### src/rtl/array_access_arbiter.sv
// Two-requester arbiter in front of a 4-entry register array, with round-robin
// fairness and a per-requester lock that keeps the grant across transactions.
module array_access_arbiter #(
   parameter int WIDTH = 32,
   parameter int DEPTH = 4
) (
   input  logic                     clk,
   input  logic                     rst_n,

   input  logic                     a_req_valid,
   output logic                     a_req_ready,
   input  logic                     a_req_we,
   input  logic [1:0]               a_req_idx,
   input  logic [WIDTH-1:0]         a_req_wdata,
   input  logic                     a_req_lock,
   output logic                     a_rsp_valid,
   output logic [WIDTH-1:0]         a_rsp_rdata,

   input  logic                     b_req_valid,
   output logic                     b_req_ready,
   input  logic                     b_req_we,
   input  logic [1:0]               b_req_idx,
   input  logic [WIDTH-1:0]         b_req_wdata,
   input  logic                     b_req_lock,
   output logic                     b_rsp_valid,
   output logic [WIDTH-1:0]         b_rsp_rdata,

   output logic [WIDTH*DEPTH-1:0]   mem_flat
);

   typedef enum logic [1:0] {
      IDLE   = 2'd0,
      LOCK_A = 2'd1,
      LOCK_B = 2'd2
   } arbState_t;

   arbState_t        r_state;
   arbState_t        w_stateNext;
   logic             r_rr;
   logic             w_rrNext;
   logic             w_grantA;
   logic             w_grantB;
   logic             w_xfer;
   logic             w_we;
   logic [1:0]       w_idx;
   logic [WIDTH-1:0] w_wdata;

   logic [WIDTH-1:0] r_mem [DEPTH];
   logic             r_aRspValid;
   logic             r_bRspValid;
   logic [WIDTH-1:0] r_aRspRdata;
   logic [WIDTH-1:0] r_bRspRdata;

   // Grant decision and next-state; rr always moves to the side that was not just served.
   always_comb begin
      w_stateNext = r_state;
      w_rrNext    = r_rr;
      w_grantA    = 1'b0;
      w_grantB    = 1'b0;
      if (rst_n) begin
         case (r_state)
            IDLE: begin
               if (a_req_valid && b_req_valid) begin
                  w_grantA = ~r_rr;
                  w_grantB = r_rr;
               end else begin
                  w_grantA = a_req_valid;
                  w_grantB = b_req_valid;
               end
            end
            LOCK_A:  w_grantA = a_req_valid;
            LOCK_B:  w_grantB = b_req_valid;
            default: w_stateNext = IDLE;
         endcase
         if (w_grantA) begin
            w_stateNext = a_req_lock ? LOCK_A : IDLE;
            w_rrNext    = 1'b1;
         end else if (w_grantB) begin
            w_stateNext = b_req_lock ? LOCK_B : IDLE;
            w_rrNext    = 1'b0;
         end
      end
   end

   assign a_req_ready = w_grantA;
   assign b_req_ready = w_grantB;
   assign w_xfer      = w_grantA | w_grantB;
   assign w_we        = w_grantB ? b_req_we    : a_req_we;
   assign w_idx       = w_grantB ? b_req_idx   : a_req_idx;
   assign w_wdata     = w_grantB ? b_req_wdata : a_req_wdata;

   // Array, arbiter state and responses; reset drops any lock and pending response.
   always_ff @(posedge clk) begin
      if (!rst_n) begin
         r_state     <= IDLE;
         r_rr        <= 1'b0;
         r_aRspValid <= 1'b0;
         r_bRspValid <= 1'b0;
         r_aRspRdata <= '0;
         r_bRspRdata <= '0;
         for (int i = 0; i < DEPTH; i++) begin
            r_mem[i] <= WIDTH'(13 - i);
         end
      end else begin
         r_state     <= w_stateNext;
         r_rr        <= w_rrNext;
         r_aRspValid <= w_grantA;
         r_bRspValid <= w_grantB;
         if (w_grantA) begin
            r_aRspRdata <= r_mem[w_idx];
         end
         if (w_grantB) begin
            r_bRspRdata <= r_mem[w_idx];
         end
         if (w_xfer && w_we) begin
            r_mem[w_idx] <= w_wdata;
         end
      end
   end

   assign a_rsp_valid = r_aRspValid;
   assign b_rsp_valid = r_bRspValid;
   assign a_rsp_rdata = r_aRspRdata;
   assign b_rsp_rdata = r_bRspRdata;

   for (genvar g = 0; g < DEPTH; g++) begin : genFlat
      assign mem_flat[g*WIDTH +: WIDTH] = r_mem[g];
   end

   // Structural guarantees of the grant logic.
   assert property (@(posedge clk) !(a_req_ready && b_req_ready));
   assert property (@(posedge clk) (!a_req_ready || a_req_valid) && (!b_req_ready || b_req_valid));

endmodule

### config.mk
export PLATFORM = asap7
export DESIGN_NAME = array_access_arbiter
export DESIGN_NICKNAME = d
export VERILOG_FILES = /design/src/rtl/array_access_arbiter.sv
export SDC_FILE = /design/constraint.sdc
export NUM_CORES = 1
export LEC_CHECK = 0
export ABC_AREA = 0
export BUFFER_PORTS_ARGS = -buffer_cell BUFx2_ASAP7_75t_R
export CORE_MARGIN = 2.5
export CORE_UTILIZATION = 50
export CORNER = WC
export CTS_CLUSTER_SIZE = 40
export DETAILED_ROUTE_END_ITERATION = 16
export HOLD_SLACK_MARGIN = 2.0
export PLACE_DENSITY = 0.78
export REMOVE_ABC_BUFFERS = 1
export SYNTH_ARGS = -nofsm -noshare
export SYNTH_HDL_FRONTEND = slang
export SYNTH_SLANG_ARGS = --single-unit
### constraint.sdc
# times in ps, capacitances in fF
create_clock -name clk -period 552 [get_ports clk]
set_input_delay 165.6 -clock clk [delete_from_list [all_inputs] [get_ports clk]]
set_output_delay 165.6 -clock clk [all_outputs]
set_load 2 [all_outputs]
After elaboration in Yosys (flattened, before gate mapping)
Memories as Yosys holds them, arrays and structs flattened.
Index checks and enable logic that the tools add are counted.
{"block": "word_totals", "mem_bits_rw": 128, "wordCells": 43, "memories": 1, "ff_bits": 69, "inputBits": 76}
{"name": "r_mem", "words": 4, "width": 32, "read_ports": 5, "rd_ports_with_merged_regs": 0, "wr": 4, "line_no": "48", "rtl": "logic [WIDTH-1:0] r_mem [DEPTH];"}
{"block": "classes", "n_reduce_logical": 6, "n_bitwise": 2, "muxes": 25, "eq_ne": 3}
{"operator": "32-bit two-way mux", "count": 2}
{"operator": "32-bit OR reduction", "count": 1}
{"operator": "1-bit two-way mux", "count": 15}
{"operator": "2-bit two-way mux", "count": 6}
{"operator": "1-bit case mux with 2 select lines", "count": 2}
{"operator": "3-bit by 1-bit inequality test with 1-bit output (second input constant)", "count": 1}
{"operator": "3-bit OR reduction", "count": 1}
{"operator": "2-bit by 1-bit equality test with 1-bit output (second input constant)", "count": 1}
{"operator": "2-bit equality test (second input constant)", "count": 1}
{"operator": "1-bit logical AND", "count": 2}
{"operator": "2-bit zero test", "count": 1}
{"operator": "2-bit nonzero test", "count": 1}
{"operator": "1-bit inverter", "count": 1}
{"operator": "1-bit bitwise OR", "count": 1}

Longest topological paths before layout
Gate-level depths: netlist (run 1).
{"block": "depth", "word_depth": 12, "depth_mapped": 9, "depth_no_buf": 6}

Worst setup path after synthesis (run 1)
OpenSTA, ideal clock, no wires.
{"block": "synth_timing", "path_type": "input to output", "startpoint": "input rst_n", "endpoint": "output b_req_ready", "t_arrival_ps": 388.6, "path_stages": 6, "slack_ps": -2.2, "path_buffers": 3, "path_cell_list": "BUFx6f > AND3x4 > NAND2x2 > INVx2 > BUFx2 > BUFx2"}
{"block": "synth_between", "elab_chain_cells": 1}
{"element": "from (decl)", "line_no": "8", "rtl": "input logic rst_n,"}
{"element": "1-bit two-way mux", "line_no": "60", "rtl": "if (rst_n) begin"}
{"element": "to (decl)", "line_no": "20", "rtl": "output logic b_req_ready,"}
No other way between the ends.

Worst setup path after layout (run 1)
{"block": "layout_timing", "startpoint": "register r_state[1]", "endpoint": "output a_req_ready"}
{"block": "layout_between", "elab_chain_cells": 4}
{"element": "from (decl)", "line_no": "37", "rtl": "arbState_t r_state;"}
{"element": "from (signal assigned)", "line_no": "105", "rtl": "r_state <= w_stateNext;"}
{"element": "2-bit by 1-bit equality test with 1-bit output or 2-bit zero test (tied branches)", "line_no": "61", "rtl": "case (r_state)"}
{"element": "1-bit case mux with 2 select lines *", "line_no": "61"}
{"element": "1-bit two-way mux * (2 in a row)", "line_no": "60"}
{"element": "to (decl)", "line_no": "11", "rtl": "output logic a_req_ready,"}
Every way passes the cells marked *; elsewhere a longest branch is shown, timed or not. The select of a mux whose other input is x is not followed.

==> flow_summary.toml, run 1 <==
[drt]
drt_iter0_drc = 461
drc = 0
m3_length_um = 2369
m2_length_um = 1488
drt-pass1-iter-count = 5
wl_per_cell_um = 3.021
route.antenna.remaining_nets = 0
vias_per_cell = 8.178
vias = 13461
route.m4.wl_um = 809
totalWireLength_um = 4972

[global_route]
grt_max_degree = 75
grt_overflow_total = 0
grt_pass1_vias = 11851
grtUsagem3 = 0.2312
top_usage_layer = "M3"
m4_usage = 0.05350
grt_pass1_wl_um = 7137
use_m2 = 0.2247
grtUsageTotal = 0.1137

[yosys]
syn_area_um2 = 152.6
yosysTopAreaCell = "DFFHQNx1"
synthTopCellsByArea = "DFFHQNx1, AO21x1, AND3x1, OA211x2, INVx1"
yosys_warnings = 1
syn_inst = 1280
seq_area_frac_synth = 0.3763
yosys.area.top_type_share = 0.3763
syn_area_per_cell_um2 = 0.1192
yosysUniqueCellTypes = 35
ys_seq_elements = 197

[sta]
fin_crit_ps = 548.9
tightest_slew_ps = 274.3
rsz0062_at_grt = "true"
maxSlewViolCount = 0
clock_skew_ps = 10.27
fin_tns_setup_ps = 0
hold_viol = 0
fin_ws_ps = 3.073
setup_viol = 0
max-slew-margin-rel = 0.1430
min_period_over_period = 0.9944
max_freq_mhz = 1822
holdWs_ps = 69.93

[power_and_ir_drop]
peakVddDrop_mv = 2.261
p_leak_nw = 2475
p_per_area_mw_per_mm2 = 4599

[placed_design]
pre_cts_ws_ps = 0.8303
finalWeightedCongestion = 0.5727
placed_cell_area_um2 = 170.9
detailed_place_hpwl_um = 3650
port_buffers = 271

[critical_path]
crit_required_ps = 386
path_max_fanout = 4
endpoint_kind = "output port"
start_kind = "flip-flop"
critPathArrivalTime_ps = 383
crit_type = "flip-flop to output port"

[clocking]
worst_skew_pair.late_latency_ps = 132
clk_pin_slew_ps = 28
cts_max_level = 4
cts_root_buf = "BUFx4"
ctsHoldBuffers = 0
cts.sink_count = 197
cts_tree = "built"
numCtsBuffers = 17
ctsLongestPathBuffers = 2

[cells_and_area]
area_delta_synth_final_pct = 17.63
fin_nets = 1583
drive_above_1_share = 0.3836
final_area_um2 = 179.6
antennaDiodeCount = 0

[die]
start_util = 0.5161
die_width_um = 22.47
core_um2 = 295.8
fp.dieH_um = 22.47
die_area_um2 = 505.0
rows = 63
io_pins = 272

[outcome]
status = "complete, no violations"

[min_path]
hp-class = "input port to flip-flop"

[job]
maxCapViolCount = 0
timing repair:
action / CTS / global route
pin swaps: 4 / 3
gates cloned: 0 / 0
setup buffers: 8 / 4
resized for setup: 7 / 2
endpoints found under the setup margin: 2 / 2
cell usage in the layout, fill, tap and decap left out, drive strengths merged, types with 4 or more instances in the layout:
| master | synthesis | final |
|---|---|---|
| OAI22 | 7 | 7 |
| OA211 | 100 | 100 |
| AO21 | 190 | 190 |
| AOI21 | 14 | 14 |
| AO221 | 46 | 46 |
| OR3 | 16 | 16 |
| OR4 | 23 | 23 |
| NAND2 | 20 | 20 |
| DFFHQN | 197 | 197 |
| AND2 | 42 | 42 |
| BUF | 172 | 400 |
| AO32 | 58 | 58 |
| OAI21 | 4 | 4 |
| INV | 206 | 209 |
| AND3 | 162 | 162 |
| NOR2 | 5 | 5 |
| CKINVDC | 0 | 9 |
| OA21 | 10 | 10 |
where the power goes:
group / switching (W) / leakage (nW) / internal [W] / total (W)
Combinational: 0.0000976 / 1840 / 0.0000739 / 0.000173
Clock: 0.000145 / 119 / 0.000143 / 0.000288
Sequential: 0.00000605 / 519 / 0.000358 / 0.000364
Total: 0.000249 / 2480 / 0.000574 / 0.000826
worst max-delay path, cell delays in order, from the launching register on:
cell	delay, ps
DFFHQNx1	109
NAND2x1	43
AO211x2	53
INVx4	18
BUFx6f	29
through the flow:
step / utilization / cells / total power, W
finish: 0.6071 / 1646 / 0.0008258
global route: 0.6071 / 1646 / 0.0008435
CTS: 0.6059 / 1642 / 0.0008251
detailed placement: 0.5778 / 1602 / 0.0005476
global placement: 0.5778 / 1602 / 0.0005466
floorplan: - / 1108 / 0.0004795
synth_stat cells, drive strengths merged:
| master | count |
|---|---|
| OA21 | 10 |
| OAI22 | 7 |
| OA211 | 100 |
| OA33 | 2 |
| OR4 | 23 |
| AND3 | 162 |
| NOR2 | 5 |
| NAND2 | 20 |
| OAI21 | 4 |
| AO211 | 1 |
| AO31 | 1 |
| AND4 | 1 |
| AND2 | 42 |
| AOI21 | 14 |
| DFFHQN | 197 |
| AO221 | 46 |
| INV | 206 |
| OR3 | 16 |
| AND5 | 1 |
| AO32 | 58 |
| NAND3 | 2 |
| AO21 | 190 |
| BUF | 172 |
per-layer routing:
layer  share of wire  vias to the layer above
M3              0.48                     1248
M4              0.16                      216
M7                 0                        -
M6           0.00080                        0
M5             0.060                        4
M1                 -                     4912
M2              0.30                     7081
state kept, by name (all words and copies together) (netlist names):
| name | flops |
|---|---|
| r_rr | 1 |
| a_rsp_rdata | 32 |
| r_mem | 128 |
| r_state | 2 |
| a_rsp_valid | 1 |
| b_rsp_rdata | 32 |
| b_rsp_valid | 1 |
path summary, 6_finish.rpt:
kind	from	to	slack, ps	cells past startpoint
setup / recovery	r_state[1]	a_req_ready	3	4
hold / removal	b_req_lock	r_state[1]	70	3
setup reg to reg	r_state[1]	a_rsp_rdata[31]	54	8
hold reg to reg	b_rsp_rdata[11]	b_rsp_rdata[11]	78	1
area by class of cell:
class | instances | area (um^2)
multi-input combinational | 705 | 71.75
sequential | 197 | 57.46
clock buffer | 20 | 4.214
inverter | 206 | 9.113
tap | 126 | 3.674
fill | 1672 | 116.2
timing repair buffer | 380 | 29.99
clock inverter | 12 | 3.353
cell families (layout without fill, tap and decap cells):
logic type	count (synthesis)	count (layout)	synth area share
AND/OR/NAND/NOR	272	272	0.1642
AO/OA/AOI/OAI	433	433	0.3059
flip-flops	197	197	0.3763
buffers and inverters	378	618	0.1536
No activity file was read; power rests on OpenSTA's default activity.
==> run 2, diff against run 1 <==
--- a/config.mk
+++ b/config.mk
@@ -12,6 +12,7 @@
 export CORNER = WC
 export CTS_CLUSTER_SIZE = 40
 export DETAILED_ROUTE_END_ITERATION = 16
+export GPL_TIMING_DRIVEN = 0
 export HOLD_SLACK_MARGIN = 2.0
 export PLACE_DENSITY = 0.78
 export REMOVE_ABC_BUFFERS = 1
==> run 2 against run 1 <==
Via count up 5.2%. Global-route usage up 1.4 points. Die area unchanged. Power about the same. Cell area up 3.5%. Critical path type unchanged. Sequential share of layout area down 1.1 points. Clock skew up 1.3 ps. Sequential power about the same. Clock power down 7%. Utilization up 2.1 points. Setup slack worse by 22 ps. Wire length up 14%. The flow now finishes with violations (setup timing).
==> flow_summary.toml, run 2 (synthesis gave the netlist of run 1 again) <==
[clocking]
worst_skew_pair.late_latency_ps = 132
numCtsBuffers = 17
cts.sink_count = 197
cts_tree = "built"
cts_root_buf = "BUFx4"
cts_max_level = 4
clk_pin_slew_ps = 27
ctsHoldBuffers = 0
ctsLongestPathBuffers = 2

[critical_path]
r2r-start = "r_state[0]"
reg2reg_to = "a_rsp_rdata[31]"
cp_slowest_cell = "DFFHQNx2"
path_depth = 5
path_common_cell = "BUFx6f"
startpoint = "r_state[1]"
start_kind = "flip-flop"
worst-path-buf-inv = 3
critPathArrivalTime_ps = 405
crit_type = "flip-flop to output port"
reg2reg_slack_ps = -7
reg2reg_depth = 12
crit_path_end = "a_req_ready"
crit_family = "flip-flops"
crit_chain = "BUFx6f, NAND2x2, AO211x2, INVx4, BUFx6f"
endpoint_kind = "output port"
path_max_fanout = 4
crit_required_ps = 386
slowest_delay_ps = 116

[sta]
clock_skew_ps = 11.58
max-slew-margin-rel = 0.3221
maxSlewViolCount = 0
setup_viol = 41
holdWs_ps = 65.68
min_period_over_period = 1.034
fin_crit_ps = 570.5
hold_viol = 0
max_freq_mhz = 1753
tightest_slew_ps = 216.9
fin_ws_ps = -18.52
rsz0062_at_grt = "true"
fin_tns_setup_ps = -248.5

[drt]
drc = 0
wl_per_cell_um = 3.396
vias_per_cell = 8.490
totalWireLength_um = 5665
route.antenna.remaining_nets = 0
vias = 14162
drt-pass1-iter-count = 4
drt_iter0_drc = 476

[cells_and_area]
largest_reg_flops = 128
antennaDiodeCount = 0
final_cell_mix = "BUFx2, INVx1, DFFHQNx1"
top_register = "r_mem"
drive_above_1_share = 0.3956
mostFrequentLayoutCell = "BUFx2"
fin_nets = 1606
area_delta_synth_final_pct = 21.73

[placed_design]
port_buffers = 271
finalWeightedCongestion = 0.5329
detailed_place_hpwl_um = 3498

[global_route]
grt_overflow_total = 0
grt_pass1_vias = 12203
grt_max_degree = 58
grt_pass1_wl_um = 7846
grtUsageTotal = 0.1275

[die]
fp.dieH_um = 22.47
die_area_um2 = 505.0
rows = 63
die_width_um = 22.47
io_pins = 272
core_um2 = 295.8
start_util = 0.5161

[power_and_ir_drop]
power.total_w = 0.0008252
p_leak_nw = 2688
p_per_area_mw_per_mm2 = 4441
peakVddDrop_mv = 2.314

[job]
maxCapViolCount = 0

[outcome]
violations = "setup timing"
status = "finished with violations"

[min_path]
hp-class = "input port to flip-flop"
==> run 2: cell types whose count changed in the layout (fill, tap and decap cells not counted), sizes merged <==
| cell | previous run | this run |
|---|---|---|
| NOR2 | 5 | 6 |
| AND2 | 42 | 44 |
| INV | 209 | 212 |
| OA33 | 2 | 3 |
| NAND2 | 20 | 21 |
| CKINVDC | 9 | 3 |
| AO31 | 1 | 2 |
| AND3 | 162 | 163 |
| BUF | 400 | 416 |
| NAND3 | 2 | 4 |
==> run 2: worst min-delay path: cells and delay by family <==
kind / cells / cell delay, ps
AOI/OAI and AO/OA: 1 / 13
buffers and inverters: 2 / 37
==> run 2: layer usage <==
| metal | wire [um] | up-vias | track usage |
|---|---|---|---|
| M7 | 2 | - | 0 |
| M6 | 3 | 2 | 0 |
| M5 | 326 | 4 | 0.04417 |
| M4 | 967 | 257 | 0.05771 |
| M3 | 2727 | 1475 | 0.2660 |
| M2 | 1638 | 7449 | 0.2520 |
| M1 | - | 4975 | - |
==> run 2: cell type report <==
| type | instances | area (um^2) |
|---|---|---|
| Clock buffer | 22 | 4.272 |
| Clock inverter | 9 | 1.633 |
| Fill cell | 1543 | 110.0 |
| Inverter | 206 | 9.200 |
| Multi-Input combinational cell | 714 | 73.48 |
| Sequential cell | 197 | 57.49 |
| Tap cell | 126 | 3.674 |
| Timing Repair Buffer | 394 | 36.06 |
==> run 2: stage by stage <==
stage / utilization / instances / setup slack, ps / instance area [um^2]
floorplan: - / 1108 / -475.4 / 138.2
global placement: 0.5466 / 1505 / -1300 / 161.7
detailed placement: 0.5761 / 1553 / -369.3 / 170.4
CTS: 0.6193 / 1642 / -29.40 / 183.2
global route: 0.6282 / 1668 / -34.50 / 185.8
finish: 0.6282 / 1668 / -18.52 / 185.8
==> run 2: worst min path at each step <==
stage	startpoint	to	slack [ps]	cells after the start
global route	b_req_lock	r_state[1]	58	3
floorplan	b_rsp_rdata[10]	b_rsp_rdata[10]	75	1
finish	b_req_lock	r_state[1]	66	3
detailed placement	b_rsp_rdata[12]	b_rsp_rdata[12]	77	1
global placement	b_rsp_rdata[12]	b_rsp_rdata[12]	77	1
CTS	b_req_lock	r_state[1]	62	3
==> run 2: power by group <==
| group | total (W) | switching [W] | leakage, nW | internal [W] |
|---|---|---|---|---|
| registers | 0.000364 | 0.00000601 | 520 | 0.000358 |
| logic | 0.000192 | 0.000107 | 2060 | 0.0000828 |
| clock network | 0.000269 | 0.000134 | 105 | 0.000135 |
| total | 0.000825 | 0.000247 | 2690 | 0.000575 |
==> run 2: timing repair <==
item                                   4_1_cts  5_1_grt
pin swaps                                   16       11
setup buffers                               48       27
resized for setup                           47       12
cloned                                      13        2
setup endpoints to repair                  194       89
endpoints found under the hold margin        0        0
==> run 3, diff against run 2 <==
--- a/config.mk
+++ b/config.mk
@@ -7,6 +7,7 @@
 export LEC_CHECK = 0
 export ABC_AREA = 0
 export BUFFER_PORTS_ARGS = -buffer_cell BUFx2_ASAP7_75t_R
+export CORE_ASPECT_RATIO = 1.75
 export CORE_MARGIN = 2.5
 export CORE_UTILIZATION = 50
 export CORNER = WC
==> run 3 against run 2 <==
First-iteration DRC count decreased by 22%. Combinational power down 3%. Clock skew down 2.4 ps. Via count decreased by 2.2%. Worst hold slack improved by 11 ps. Setup slack gained 19 ps. Cell area is 0.11% higher. Maximum frequency rose by 3.4%. Critical path depth is the same. Cell count is 1.4% higher. Power up 9.1%. The flow now finishes without violations. Flip-flop and latch count unchanged.
==> flow_summary.toml, run 3 (synthesis gave the netlist of run 1 again) <==
[cells_and_area]
mostFrequentLayoutCell = "BUFx2"
drive_above_1_share = 0.3898
largest_reg_flops = 128
top_register = "r_mem"
antennaDiodeCount = 0
final_cell_mix = "BUFx2, INVx1, DFFHQNx1"
fill_cells = 1627
multi_input_area_um2 = 73.16
area_delta_synth_final_pct = 21.86
finalNonFillerCells = 1692
seqCellArea_um2 = 57.46
fin_nets = 1587

[drt]
route.antenna.remaining_nets = 0
drt_iter0_drc = 369
totalWireLength_um = 5259
vias_per_cell = 8.184
drt-pass1-iter-count = 4
drc = 0
wl_per_cell_um = 3.108
vias = 13848

[clocking]
clk_pin_slew_ps = 20
numCtsBuffers = 17
cts_root_buf = "BUFx8"
cts_tree = "built"
worst_skew_pair.late_latency_ps = 117
ctsHoldBuffers = 0
ctsLongestPathBuffers = 2
cts_max_level = 4
cts.sink_count = 197

[global_route]
m4_usage = 0.05847
grt_max_degree = 53
use_m2 = 0.2274
grt_pass1_wl_um = 7455
grt_overflow_total = 0
grt_pass1_vias = 12113
grtUsageTotal = 0.1194
grtUsagem3 = 0.2536
top_usage_layer = "M3"

[power_and_ir_drop]
p_leak_nw = 2672
power.total_w = 0.0009005
peakVddDrop_mv = 2.558
p_per_area_mw_per_mm2 = 4841

[sta]
maxSlewViolCount = 0
max_freq_mhz = 1813
rsz0062_at_grt = "true"
min_period_over_period = 0.9992
max-slew-margin-rel = 0.3916
fin_tns_setup_ps = 0
hold_viol = 0
fin_crit_ps = 551.6
holdWs_ps = 77.12
setup_viol = 0
tightest_slew_ps = 194.7
clock_skew_ps = 9.147

[critical_path]
path_max_fanout = 38
crit_required_ps = 386
start_kind = "input port"
endpoint_kind = "output port"
critPathArrivalTime_ps = 386
crit_type = "input port to output port"

[die]
rows = 84
die_width_um = 18.21
start_util = 0.5129
core_um2 = 297.6
io_pins = 272
fp.dieH_um = 28.11
die_area_um2 = 511.8

[placed_design]
finalWeightedCongestion = 0.5520
detailed_place_hpwl_um = 3589
port_buffers = 271
dpl.cell_count = 1598

[job]
maxCapViolCount = 0

[min_path]
hp-class = "flip-flop to flip-flop"

[outcome]
status = "complete, no violations"
run 3: cell type report:
type / instances / area share
multi-input combinational: 711 / 0.3933
sequential: 197 / 0.3089
timing repair buffer: 378 / 0.1818
inverter: 206 / 0.04954
clock buffer: 25 / 0.03653
tap: 168 / 0.02634
clock inverter: 7 / 0.003606
run 3: per-layer routing:
| layer | part of all wire | wire, um | vias to the layer above |
|---|---|---|---|
| M3 | 0.50 | 2605 | 1384 |
| M1 | - | - | 4933 |
| M6 | 0.00019 | 1 | 2 |
| M7 | 0.00038 | 2 | - |
| M4 | 0.17 | 886 | 238 |
| M5 | 0.047 | 246 | 5 |
| M2 | 0.29 | 1517 | 7286 |
run 3: per-stage QoR:
stage	setup WS [ps]	instance area, um^2	util
finish	0.4269	186.0	0.6250
global route	-9.300	186.0	0.6250
global placement	-1292	162.9	0.5474
detailed placement	-325.9	171.8	0.5773
CTS	-5.444	184.3	0.6192
floorplan	-475.4	138.2	-
run 3: worst paths after layout:
| kind | cells past startpoint | slack [ps] | to | from |
|---|---|---|---|---|
| max | 5 | 0.4 | b_req_ready | rst_n |
| min | 1 | 77 | b_rsp_rdata[9] | b_rsp_rdata[9] |
| max reg2reg | 9 | 8 | r_mem[0][0] | r_state[1] |
| min reg2reg | 1 | 77 | b_rsp_rdata[9] | b_rsp_rdata[9] |
run 3: what timing repair did:
action / CTS / global route
setup buffers: 37 / 22
setup endpoints to repair: 188 / 101
resized for setup: 40 / 6
pin swaps: 14 / 8
cloned: 5 / 2
run 3: critical path: stages:
cell     delay, ps
BUFx6f          40
AND3x4          69
NAND2x2         39
INVx8           20
BUFx6f          29
run 3: power breakdown:
| part | total [W] | switching, W | internal (W) |
|---|---|---|---|
| sequential | 0.000366 | 0.00000592 | 0.000359 |
| combinational | 0.000187 | 0.000103 | 0.0000819 |
| clock | 0.000348 | 0.000138 | 0.000209 |
